==> src/rtl/ledpanel_wr_arbiter.sv <==
// ledpanel_wr_arbiter: merges two pixel-write requesters and a full-frame fill
// engine onto one registered framebuffer write port (one write per cycle).
// Requesters are served round-robin in IDLE; FILL owns the port for exactly
// FB_DEPTH cycles, sweeping every address with the colour captured at start.
module ledpanel_wr_arbiter #(
  parameter int CHAINED = 1
) (
  input  logic        ctrl_clk,
  input  logic        ctrl_rst_n,
  input  logic        s0_valid,
  output logic        s0_ready,
  input  logic [15:0] s0_addr,
  input  logic [23:0] s0_wdat,
  input  logic        s1_valid,
  output logic        s1_ready,
  input  logic [15:0] s1_addr,
  input  logic [23:0] s1_wdat,
  input  logic        fill_start,
  input  logic [23:0] fill_color,
  output logic        fill_busy,
  output logic        fill_done,
  output logic        oob_drop,
  output logic        ctrl_en,
  output logic [15:0] ctrl_addr,
  output logic [23:0] ctrl_wdat
);

  // 17 bits so that a 16-panel chain (65536 words) still compares correctly.
  localparam logic [16:0] FB_DEPTH_W = 17'(CHAINED * 4096);
  localparam logic [15:0] LAST_ADDR  = 16'(CHAINED * 4096 - 1);

  typedef enum logic {IDLE = 1'b0, FILL = 1'b1} state_t;

  state_t      state_q, state_d;
  logic [15:0] cnt_q, cnt_d;
  logic [23:0] color_q, color_d;
  logic        last_q, last_d;      // 1: s1 was granted most recently
  logic        en_q, en_d;
  logic [15:0] addr_q, addr_d;
  logic [23:0] wdat_q, wdat_d;
  logic        oob_q, oob_d;
  logic        done_q, done_d;

  logic        hs0, hs1;
  logic [15:0] sel_addr;
  logic [23:0] sel_wdat;
  logic        sel_in_range;

  // State register.
  always_ff @(posedge ctrl_clk or negedge ctrl_rst_n) begin
    if (!ctrl_rst_n) state_q <= IDLE;
    else             state_q <= state_d;
  end

  // Next-state: fill_start only matters in IDLE; FILL ends after the last address.
  always_comb begin
    state_d = state_q;
    case (state_q)
      IDLE: if (fill_start) state_d = FILL;
      FILL: if (cnt_q == LAST_ADDR) state_d = IDLE;
      default: state_d = IDLE;
    endcase
  end

  // FSM outputs: readies are combinational, round-robin on ties, held low in FILL and reset.
  always_comb begin
    fill_busy = (state_q == FILL);
    s0_ready  = ctrl_rst_n && (state_q == IDLE) && s0_valid && (!s1_valid || last_q);
    s1_ready  = ctrl_rst_n && (state_q == IDLE) && s1_valid && (!s0_valid || !last_q);
  end

  assign hs0          = s0_valid && s0_ready;
  assign hs1          = s1_valid && s1_ready;
  assign sel_addr     = hs0 ? s0_addr : s1_addr;
  assign sel_wdat     = hs0 ? s0_wdat : s1_wdat;
  assign sel_in_range = ({1'b0, sel_addr} < FB_DEPTH_W);

  // Datapath next-state: fill writes own the port in FILL, else the granted requester.
  always_comb begin
    last_d  = last_q;
    cnt_d   = cnt_q;
    color_d = color_q;
    en_d    = 1'b0;
    addr_d  = addr_q;
    wdat_d  = wdat_q;
    oob_d   = 1'b0;
    done_d  = 1'b0;

    if (hs0)      last_d = 1'b0;
    else if (hs1) last_d = 1'b1;

    if (state_q == FILL) begin
      en_d   = 1'b1;
      addr_d = cnt_q;
      wdat_d = color_q;
      done_d = (cnt_q == LAST_ADDR);
      // Saturate at the last address; the next fill clears the counter anyway.
      if (cnt_q != LAST_ADDR) cnt_d = cnt_q + 16'd1;
    end else begin
      if (fill_start) begin
        cnt_d   = 16'd0;
        color_d = fill_color;
      end
      if (hs0 || hs1) begin
        if (sel_in_range) begin
          en_d   = 1'b1;
          addr_d = sel_addr;
          wdat_d = sel_wdat;
        end else begin
          oob_d = 1'b1;
        end
      end
    end
  end

  // Datapath registers; the grant pointer resets to s1 so s0 wins the first tie.
  always_ff @(posedge ctrl_clk or negedge ctrl_rst_n) begin
    if (!ctrl_rst_n) begin
      last_q  <= 1'b1;
      cnt_q   <= 16'd0;
      color_q <= 24'd0;
      en_q    <= 1'b0;
      addr_q  <= 16'd0;
      wdat_q  <= 24'd0;
      oob_q   <= 1'b0;
      done_q  <= 1'b0;
    end else begin
      last_q  <= last_d;
      cnt_q   <= cnt_d;
      color_q <= color_d;
      en_q    <= en_d;
      addr_q  <= addr_d;
      wdat_q  <= wdat_d;
      oob_q   <= oob_d;
      done_q  <= done_d;
    end
  end

  assign ctrl_en   = en_q;
  assign ctrl_addr = addr_q;
  assign ctrl_wdat = wdat_q;
  assign oob_drop  = oob_q;
  assign fill_done = done_q;

endmodule

==> config.mk <==
export PLATFORM = asap7
export DESIGN_NAME = ledpanel_wr_arbiter
export DESIGN_NICKNAME = d
export VERILOG_FILES = /design/src/rtl/ledpanel_wr_arbiter.sv
export SDC_FILE = /design/constraint.sdc
export NUM_CORES = 1
export LEC_CHECK = 0
export ABC_AREA = 1
export CORE_UTILIZATION = 50
export CORNER = BC
export DETAILED_ROUTE_END_ITERATION = 6
export DONT_BUFFER_PORTS = 1
export PLACE_DENSITY = 0.66
export SYNTH_ARGS = -nofsm -noshare
export SYNTH_HDL_FRONTEND = slang
export SYNTH_SLANG_ARGS = --single-unit
==> constraint.sdc <==
# times in ps, capacitances in fF
create_clock -name ctrl_clk -period 340 [get_ports ctrl_clk]
set_input_delay 51 -clock ctrl_clk [delete_from_list [all_inputs] [get_ports ctrl_clk]]
set_output_delay 51 -clock ctrl_clk [all_outputs]
set_load 2 [all_outputs]
==> results of run 1 <==
[cell usage in the layout (no fill, tap or decap), drive strengths merged]
cell type  instances
OA21               4
OAI22             31
NOR2              74
AOI21              2
OR4                2
BUF               47
NAND3              7
OR2                4
AOI211             1
OR3                4
AO21              34
XOR2               5
NOR3               1
AND2               8
INV               72
TIEHI             85
NAND2             97
XNOR2              1
OAI21             93
AND4               2
DFFASRHQN         85
AO32               2
AND3               6
[stage by stage]
| stage | util, % | total power [mW] |
|---|---|---|
| after global routing | 55.8 | 1.11 |
| after floorplan | - | 0.759 |
| final | 55.8 | 1.07 |
| after detailed placement | 53.2 | 0.780 |
| after global placement | 53.2 | 0.778 |
| after CTS | 54.7 | 1.07 |
[registers in the layout (all words and copies together), names as in the netlist]
register / count
color_q: 24
ctrl_wdat: 24
cnt_q: 16
ctrl_addr: 16
ctrl_en: 1
fill_busy: 1
fill_done: 1
last_q: 1
oob_drop: 1
[metal layers]
metal	up-vias	wire (um)	global-route usage, %
M6	0	0	0
M2	2859	568	20.9
M7	-	0	0
M5	0	125	5.48
M3	342	732	16.7
M4	106	197	3.57
M1	1933	-	-
[worst paths after layout]
kind	from	depth (start not counted)	slack, ps	endpoint
max	fill_busy	10	68	ctrl_wdat[9]
min	fill_color[6]	1	3	color_q[6]
max reg2reg	fill_busy	10	68	ctrl_wdat[9]
min reg2reg	ctrl_addr[14]	1	38	ctrl_addr[14]
max in group asynchronous	ctrl_rst_n	2	245	last_q
min in group asynchronous	ctrl_rst_n	2	12	ctrl_wdat[12]
[report_power, final]
| group | switching (mW) | internal (mW) |
|---|---|---|
| registers | 0.0635 | 0.415 |
| logic | 0.175 | 0.130 |
| clock network | 0.128 | 0.161 |
| total | 0.366 | 0.706 |
[area by class of cell]
class | instances | area (um^2)
Clock inverter | 1 | 0.0729
Tie cell | 85 | 3.72
Sequential cell | 85 | 32.2
Fill cell | 852 | 69.1
Multi-Input combinational cell | 378 | 40.4
Inverter | 71 | 3.22
Tap cell | 92 | 2.68
Clock buffer | 15 | 2.10
Timing Repair Buffer | 32 | 2.73
[kinds of logic after synthesis]
| logic type | after synthesis | synth area share (%) |
|---|---|---|
| other | 1 | 0.0550 |
| AO/OA/AOI/OAI | 167 | 24.4 |
| XOR/XNOR | 6 | 1.21 |
| flip-flops | 85 | 40.5 |
| AND/OR/NAND/NOR | 205 | 25.2 |
| buffers and inverters | 110 | 8.67 |
==> impl_results.md, run 1 <==
- Top-area cell type share of the netlist area: 40.5%
- WHS: 3.33 ps
- Period Utilization, post-route: about 80%
- Post-synthesis sequential area ratio: 40.5%
- Core Area: ~160 um^2
- DP Area: a little over 80 um^2
- Layout Skew: 2.66 ps
- Layout Cells excl Fill: 759
- Flop and latch count out of synthesis: 85
- Design area: between 80 and 90 um^2
- Crit path cell chain: AND2x4 > INVx3 > OAI21x1 > NAND2x1 > NAND2x1 > NOR2x1 > AOI21x1 > BUFx6f > NAND2x1 > NAND2x1
- Post-Syn Area: roughly 80 um^2
- Number of synthesis warnings: 1
- Count leader, synth: OAI21x1
- Clock tree buffer depth: 2
- ANT cells: 0
- Root Driver: BUFx4
- Fin crit period: 272 ps
- WL/cell: 2.14 um
- Drt drc: 0
- Clock tree from TritonCTS: built
- MaxCap Viol Count: 0
- Cell count after synthesis: roughly 570
- Die width: 14.6 um
- Gr ovfl total: 0
- Avg Inst Size Synth: ~0.14 um^2
- I/O pin total: ~160
- Number of clock sinks: 85
- Number of global-route vias before repair: ~4700
- Die Span Y: between 10 and 15 um
- I/O Buffers: 0
- CP most frequent cell: NAND2x1
- GPL Wtd Cong: 0.567
- Fraction of layout cells with a size suffix above 1: approximately 15%
- CP delay by family, top: simple AND/OR/NAND/NOR gates
- Worst Tran Pin Value: 183 ps
- Most frequent cells after synthesis: 93 x OAI21x1, 85 x DFFASRHQNx1, 76 x NAND2x1
- Die area: 214 um^2
- Slowest stage delay, CP: 57 ps
- CP endpoint kind: register
- Clock Latency Late Sink: ~47 ps
- Final WS setup: around 68 ps
- Setup violations, final: 0
- P_leak: 43.4 nW
- DR vias: 5240
- Largest area contributor in the netlist: DFFASRHQNx1
- Rows: 46
- Top_reg_cell synth: DFFASRHQNx1
- CTS buffer count: 9
- Crit path arrival time: 306 ps
- Ys async rst share: 100%
- Starting Density: between 50 and 60%
- Hold-fix buffers at CTS: 1
- Crit-path max FO: 37
- Detailed router's first-iteration violation count: 198
- Fmax: 3.67 GHz
- Worst hold path class: input port to register
- CP bufs+invs: 2
- Worst EP required: 374 ps
- Max H-tree Level: 3
- Pin count of the biggest net entering global routing: 86
- Slowest CP cell: DFFASRHQNx1
- Endpoints failing hold: 0
- Final layout net count: 771
- Post-DP HPWL: 1180 um
- P per Cell Area: 12300 nW/um^2
- Max VDD drop: approximately 3600 uV
- Placed cell count: ~720
- RSZ-0062 raised after global routing: false
- Number of setup buffers added after CTS: 0
- Routed vias/inst: 6.90
- Crit start category: register
- Clk slew on worst S/H paths: 18 ps
- Worst slack, placed: about 64 ps
- Largest cells by area after synthesis: DFFASRHQNx1 40%, OAI21x1 14%, NAND2x1 8.4%, NOR2x1 8.0%, OAI22x1 5.7%
- Synth cell types: 35
- Fin Setup TNS: 0 ps
- Pins Over Slew Limit: 0
- Overall Global Routing Usage: 9.39%
- Area delta synth->final: 9.53%
- Critical path class: register to register
- Status: completed
- Relative slew slack: between 40 and 50%
- First-pass DRT Iterations: 3
- First-pass GRT wire length: 2500 um
- Final WL: 1620 um
- Final ANT Viol Nets: 0
Note: power is estimated with default switching activity, not from simulation.
==> run 2, diff against run 1 <==
--- a/config.mk
+++ b/config.mk
@@ -5,12 +5,12 @@
 export SDC_FILE = /design/constraint.sdc
 export NUM_CORES = 1
 export LEC_CHECK = 0
-export ABC_AREA = 1
+export ABC_AREA = 0
 export CORE_UTILIZATION = 50
 export CORNER = BC
 export DETAILED_ROUTE_END_ITERATION = 6
 export DONT_BUFFER_PORTS = 1
-export PLACE_DENSITY = 0.66
+export PLACE_DENSITY = 0.68
 export SYNTH_ARGS = -nofsm -noshare
 export SYNTH_HDL_FRONTEND = slang
 export SYNTH_SLANG_ARGS = --single-unit
==> constraint.sdc (replaced) <==
# times in ps, capacitances in fF
create_clock -name ctrl_clk -period 230 [get_ports ctrl_clk]
set_input_delay 34.5 -clock ctrl_clk [delete_from_list [all_inputs] [get_ports ctrl_clk]]
set_output_delay 34.5 -clock ctrl_clk [all_outputs]
set_load 2 [all_outputs]
==> impl_results.md, run 2 <==
- Status: completed (unchanged)
- I/O Buffers: 0 (unchanged)
- Endpoints failing hold: 0 (unchanged)
- Pins Over Slew Limit: 0 (unchanged)
- Die Span Y: 13.5 um (was 14.6 um)
- Detailed router's first-iteration violation count: 159 (was 198)
- Design area: 77.9 um^2 (was 87.1 um^2)
- Crit start category: register (unchanged)
- P per Cell Area: 18000 nW/um^2 (was 12300 nW/um^2)
- Fmax: 4.45 GHz
- Most frequent cells after synthesis: 85 x DFFASRHQNx1, 70 x INVx1, 62 x NOR2x1 (was 93 x OAI21x1, 85 x DFFASRHQNx1, 76 x NAND2x1)
- Flop and latch count out of synthesis: 85 (unchanged)
- Starting Density: 50.9% (about the same)
- Setup violations, final: 0 (unchanged)
- MaxCap Viol Count: 0 (unchanged)
- Final WS setup: 5.45 ps (was 67.9 ps)
- Clock tree buffer depth: 2 (unchanged)
- DR vias: 4760 (was 5240)
- Fin crit period: 225 ps
- Final WL: 1430 um (was 1620 um)
- DP Area: 71.6 um^2 (was 83.1 um^2)
- Max VDD drop: 6460 uV (was 3620 uV)
- Number of global-route vias before repair: 4489 (was 4732)
- Drt drc: 0 (unchanged)
- Post-synthesis sequential area ratio: 49.0% (was 40.5%)
- Worst slack, placed: 13.7 ps (was 64.4 ps)
- I/O pin total: 155 (unchanged)
- Crit-path max FO: 40 (was 37)
- Overall Global Routing Usage: 9.60% (was 9.39%)
- Top_reg_cell synth: DFFASRHQNx1 (unchanged)
- Final layout net count: 711 (was 771)
- Critical path class: register to output port (was register to register)
- Number of clock sinks: 85 (unchanged)
- Synth cell types: 34 (was 35)
- Post-Syn Area: 65.7 um^2 (was 79.6 um^2)
- Worst Tran Pin Value: 114 ps (was 183 ps)
- Most frequent cells in the layout: 85 x DFFASRHQNx1, 85 x TIEHIx1, 70 x INVx1, 62 x NOR2x1, 59 x BUFx2 (was 93 x OAI21x1, 85 x DFFASRHQNx1, 85 x TIEHIx1, 76 x NAND2x1, 73 x NOR2x1)
- Largest cells by area after synthesis: DFFASRHQNx1 49%, NOR2x1 8.3%, AO221x1 7.8%, OA21x2 6.1%, NAND2x1 5.6% (was DFFASRHQNx1 40%, OAI21x1 14%, NAND2x1 8.4%, NOR2x1 8.0%, OAI22x1 5.7%)
- Clock tree from TritonCTS: built (unchanged)
- Root Driver: BUFx4 (unchanged)
- Rows: 42 (was 46)
- Gr ovfl total: 0 (unchanged)
- Layout Skew: 2.96 ps (was 2.66 ps)
- Crit path arrival time: 190 ps (was 306 ps)
- Area delta synth->final: 18.6% (was 9.53%)
- Relative slew slack: 64.3% (was 42.8%)
- Die width: 13.5 um (was 14.6 um)
- Cell count after synthesis: 458 (was 574)
- First-pass GRT wire length: 2200 um (was 2500 um)
- Clock Latency Late Sink: 48 ps (was 47 ps)
- Routed vias/inst: 6.89 (was 6.90)
- First-pass DRT Iterations: 5 (was 3)
- Count leader, synth: DFFASRHQNx1 (was OAI21x1)
- Max H-tree Level: 3 (unchanged)
- CP endpoint kind: output port (was register)
- Avg Inst Size Synth: 0.143 um^2 (was 0.139 um^2)
- Worst hold path class: input port to asynchronous set/reset pin (was input port to register)
- Clk slew on worst S/H paths: 19 ps (was 18 ps)
- Largest area contributor in the netlist: DFFASRHQNx1 (unchanged)
- Top-area cell type share of the netlist area: 49.0% (was 40.5%)
- Ys async rst share: 100% (unchanged)
- CTS buffer count: 9 (unchanged)
- Number of synthesis warnings: 1 (unchanged)
- Period Utilization, post-route: 97.6%
- Fin Setup TNS: 0 ps (unchanged)
- Core Area: 129 um^2 (was 156 um^2)
- Final ANT Viol Nets: 0 (unchanged)
- ANT cells: 0 (unchanged)
- GPL Wtd Cong: 0.565 (was 0.567)
- Die area: 181 um^2 (was 214 um^2)
- Worst EP required: 196 ps (was 374 ps)
- P_leak: 36.9 nW (was 43.4 nW)
- WL/cell: 2.07 um (was 2.14 um)
- Post-DP HPWL: 1010 um (was 1180 um)
- Pin count of the biggest net entering global routing: 86 (unchanged)
- Fraction of layout cells with a size suffix above 1: 27.0% (was 14.7%)
-- run 2: logic make-up after synthesis --
kind of cell	Yosys count	synth area share, %
compound gates	125	22.3
xor+xnor	1	0.244
buf+inv	102	8.48
flops	85	49.0
other cells	1	0.0666
simple gates	144	19.9
-- run 2: report_power, final --
part           leakage, nW  internal (mW)  total [mW]  switching (mW)
clock network         1.53          0.191       0.378           0.187
registers             9.72          0.565       0.635          0.0703
logic                 25.7          0.209       0.392           0.183
-- run 2: area by class of cell --
cell class                      instances  area, um^2
Inverter                               71        3.12
Timing Repair Buffer                   80        6.62
Clock buffer                           14        1.75
Clock inverter                          2       0.160
Fill cell                             718        51.3
Multi-Input combinational cell        270        27.9
Tie cell                               85        3.72
Tap cell                               84        2.45
Sequential cell                        85        32.2
-- run 2: repair_timing --
action / in CTS / in global routing
setup buffers: 0 / 0
setup endpoints to repair: 0 / 1
endpoints found under the hold margin: 108 / 11
hold buffers: 48 / 11
-- run 2: final timing paths --
path	from	end	slack [ps]	cells after the start
worst max-delay path	fill_busy	s0_ready	5	3
worst min-delay path	ctrl_rst_n	ctrl_wdat[22]	3	2
worst max register to register	cnt_q[3]	cnt_q[8]	10	5
worst min register to register	ctrl_wdat[22]	ctrl_wdat[22]	48	2
max in group asynchronous	ctrl_rst_n	last_q	161	2
min in group ctrl_clk	s1_wdat[8]	ctrl_wdat[8]	3	2
-- run 2: metrics by stage --
step	utilization, %	hold slack (ps)	std cells	total power, mW
finish	60.3	2.70	691	1.41
global route	60.3	0.0434	691	1.45
CTS	59.7	1.40	680	1.41
detailed placement	55.4	19.0	616	0.992
global placement	55.4	19.8	616	0.986
floorplan	-	8.71	542	0.941
-- run 2: metal layers --
layer	GRT usage (%)	wire length (um)
M7	0	0
M6	0	0
M5	3.74	83
M4	3.49	163
M3	18.6	655
M2	21.5	527
-- run 2: critical path, cell delays in order (launching register included) --
cell and delay [ps]:
DFFASRHQNx1 51, NAND2x1 25, NOR3x1 24, BUFx4f 32
==> run 3, diff against run 2 <==
--- a/config.mk
+++ b/config.mk
@@ -6,11 +6,14 @@
 export NUM_CORES = 1
 export LEC_CHECK = 0
 export ABC_AREA = 0
-export CORE_UTILIZATION = 50
+export CELL_PAD_IN_SITES_DETAIL_PLACEMENT = 0
+export CELL_PAD_IN_SITES_GLOBAL_PLACEMENT = 2
+export CORE_UTILIZATION = 36
 export CORNER = BC
 export DETAILED_ROUTE_END_ITERATION = 6
 export DONT_BUFFER_PORTS = 1
-export PLACE_DENSITY = 0.68
+export PLACE_DENSITY = 0.75
+export SLEW_MARGIN = 10
 export SYNTH_ARGS = -nofsm -noshare
 export SYNTH_HDL_FRONTEND = slang
 export SYNTH_SLANG_ARGS = --single-unit
==> impl_results.md, run 3 (synthesis gave the netlist of run 2 again) <==
- Status: finished, violations left (was completed)
- Failing checks: negative hold slack
- Clock tree from TritonCTS: built (unchanged)
- CTS buffer count: 9 (unchanged)
- Setup violations, final: 0 (unchanged)
- Slowest stage delay, CP: 50 ps (was 51 ps)
- I/O pin total: 155 (unchanged)
- Die area: 241 um^2 (was 181 um^2)
- P_leak: 37.3 nW (was 36.9 nW)
- MaxCap Viol Count: 0 (unchanged)
- Utilization after layout: 44.1% (was 60.3%)
- Root Driver: BUFx4 (unchanged)
- Routed vias/inst: 6.83 (was 6.89)
- First-pass DRT Iterations: 4 (was 5)
- Clk slew on worst S/H paths: 18 ps (was 19 ps)
- Worst Tran Pin Value: 178 ps (was 114 ps)
- Reg2Reg Depth: 5 (unchanged)
- Worst hold path class: input port to asynchronous set/reset pin (unchanged)
- GPL Wtd Cong: 0.559 (was 0.565)
- Max H-tree Level: 3 (unchanged)
- Relative slew slack: 44.3% (was 64.3%)
- Worst EP required: 264 ps (was 196 ps)
- CP endpoint kind: register (was output port)
- P per Cell Area: 18100 nW/um^2 (was 18000 nW/um^2)
- Internal: 0.973 mW (was 0.965 mW)
- WL/cell: 2.23 um (was 2.07 um)
- Clock Latency Late Sink: 48 ps (about the same)
- Number of clock sinks: 85 (unchanged)
- Pins Over Slew Limit: 0 (unchanged)
- Die Span Y: 15.5 um (was 13.5 um)
- Area delta synth->final: 19.3% (was 18.6%)
- Crit path cell chain: OR3x1 > OR4x2 > OR4x2 > NAND2x2 > AO221x2 (was NAND2x1 > NOR3x1 > BUFx4f)
- Gr ovfl total: 0 (unchanged)
- Comb pwr share: 28.1% (was 27.9%)
- Fin crit period: 214 ps (was 225 ps)
- Pin count of the biggest net entering global routing: 86 (unchanged)
- Worst slack, placed: 14.1 ps (was 13.7 ps)
- Number of global-route vias before repair: 4451 (was 4489)
- Crit path arrival time: 248 ps (was 190 ps)
- Reg power frac: 44.8% (was 45.2%)
- Fmax: 4.66 GHz (was 4.45 GHz)
- Overall Global Routing Usage: 7.93% (was 9.60%)
- Die width: 15.5 um (was 13.5 um)
- Period Utilization, post-route: 93.2% (was 97.6%)
- Post-DP HPWL: 1130 um (was 1010 um)
- WHS: -2.40 ps (was 2.70 ps)
- Final WS setup: 15.5 ps (was 5.45 ps)
- Switching power total: 0.444 mW (was 0.440 mW)
- Crit start category: register (unchanged)
- Layout Skew: 3.08 ps (was 2.96 ps)
- Fraction of layout cells with a size suffix above 1: 27.0% (unchanged)
- Final WL: 1570 um (was 1430 um)
- Fin Setup TNS: 0 ps (unchanged)
- ANT cells: 0 (unchanged)
- Sw Ratio: 31.3% (about the same)
- Final layout net count: 712 (was 711)
- RSZ-0062 raised after global routing: false
- DR vias: 4813 (was 4760)
- Cell count along the critical path: 5 (was 3)
- I/O Buffers: 0 (unchanged)
- Core Area: 178 um^2 (was 129 um^2)
- Detailed router's first-iteration violation count: 128 (was 159)
- Rows: 49 (was 42)
- Crit-path max FO: 12 (was 40)
- CP most frequent cell: OR4x2
- Max VDD drop: 3930 uV (was 6460 uV)
- Clk pwr share: 27.2% (was 26.9%)
- First-pass GRT wire length: 2400 um (was 2200 um)
- Final ANT Viol Nets: 0 (unchanged)
- Starting Density: 36.9% (was 50.9%)
- Endpoints failing hold: 2 (was 0)
- Slowest CP cell: DFFASRHQNx1 (unchanged)
- CP delay by family, top: simple AND/OR/NAND/NOR gates (was flip-flops)
- CP bufs+invs: 0 (was 1)
- Clock tree buffer depth: 2 (unchanged)
- Drt drc: 0 (unchanged)
- Filler cell count: 962 (was 718)
- Most frequent cells in the layout: 85 x DFFASRHQNx1, 85 x TIEHIx1, 70 x INVx1, 62 x NOR2x1, 54 x BUFx2 (was 85 x DFFASRHQNx1, 85 x TIEHIx1, 70 x INVx1, 62 x NOR2x1, 59 x BUFx2)
- Critical path class: register to register (was register to output port)
[run 3: changes by cell type in the layout (fill, tap and decap cells not counted)]
cell and change:
BUFx3 +6, BUFx2 -5, BUFx12 +1, BUFx4f -1, BUFx8 -1
[run 3: metrics by stage]
step	total power, mW	area (um^2)	std cells
final	1.42	78.4	705
after global routing	1.46	78.4	705
after CTS	1.42	77.9	698
after detailed placement	0.998	72.4	635
after global placement	0.996	72.4	635
after floorplan	0.941	69.4	542
[run 3: per-layer routing]
layer	wire length [um]	track usage, %
M3	631	13.3
M5	118	4.32
M4	175	3.33
M7	0	0
M2	644	18.6
M6	0	0
[run 3: worst paths after layout]
kind	slack (ps)	start	to
hold reg to reg	48	ctrl_wdat[2]	ctrl_wdat[2]
setup reg to reg	16	cnt_q[9]	cnt_q[5]
setup / recovery	16	cnt_q[9]	cnt_q[5]
max in group asynchronous	145	ctrl_rst_n	last_q
min in group ctrl_clk	2	fill_start	color_q[7]
hold / removal	-2	ctrl_rst_n	ctrl_addr[8]
[run 3: power by group through the flow]
| stage | combinational (mW) | clock (mW) | sequential, mW |
|---|---|---|---|
| global placement | 0.350 | 0 | 0.645 |
| global route | 0.418 | 0.406 | 0.640 |
| floorplan | 0.292 | 0 | 0.649 |
| CTS | 0.396 | 0.392 | 0.634 |
| detailed placement | 0.352 | 0 | 0.646 |
| finish | 0.397 | 0.385 | 0.634 |
[run 3: final cells by class]
cell class | count | area (um^2) | area share (%)
Tie cell | 85 | 3.72 | 4.74
Multi-Input combinational cell | 270 | 27.9 | 35.5
Timing Repair Buffer | 81 | 6.74 | 8.59
Clock buffer | 13 | 1.74 | 2.21
Tap cell | 98 | 2.86 | 3.64
Sequential cell | 85 | 32.2 | 41.1
Inverter | 71 | 3.12 | 3.98
Clock inverter | 2 | 0.160 | 0.204
[run 3: worst register-to-register path, stage by stage (launching register included)]
cell	delay (ps)
DFFASRHQNx1	50
OR3x1	28
OR4x2	34
OR4x2	36
NAND2x2	22
AO221x2	30
[run 3: repair_timing]
item / in CTS / in global routing
hold buffers: 48 / 7
setup buffers: 0 / 0
endpoints found under the hold margin: 108 / 7
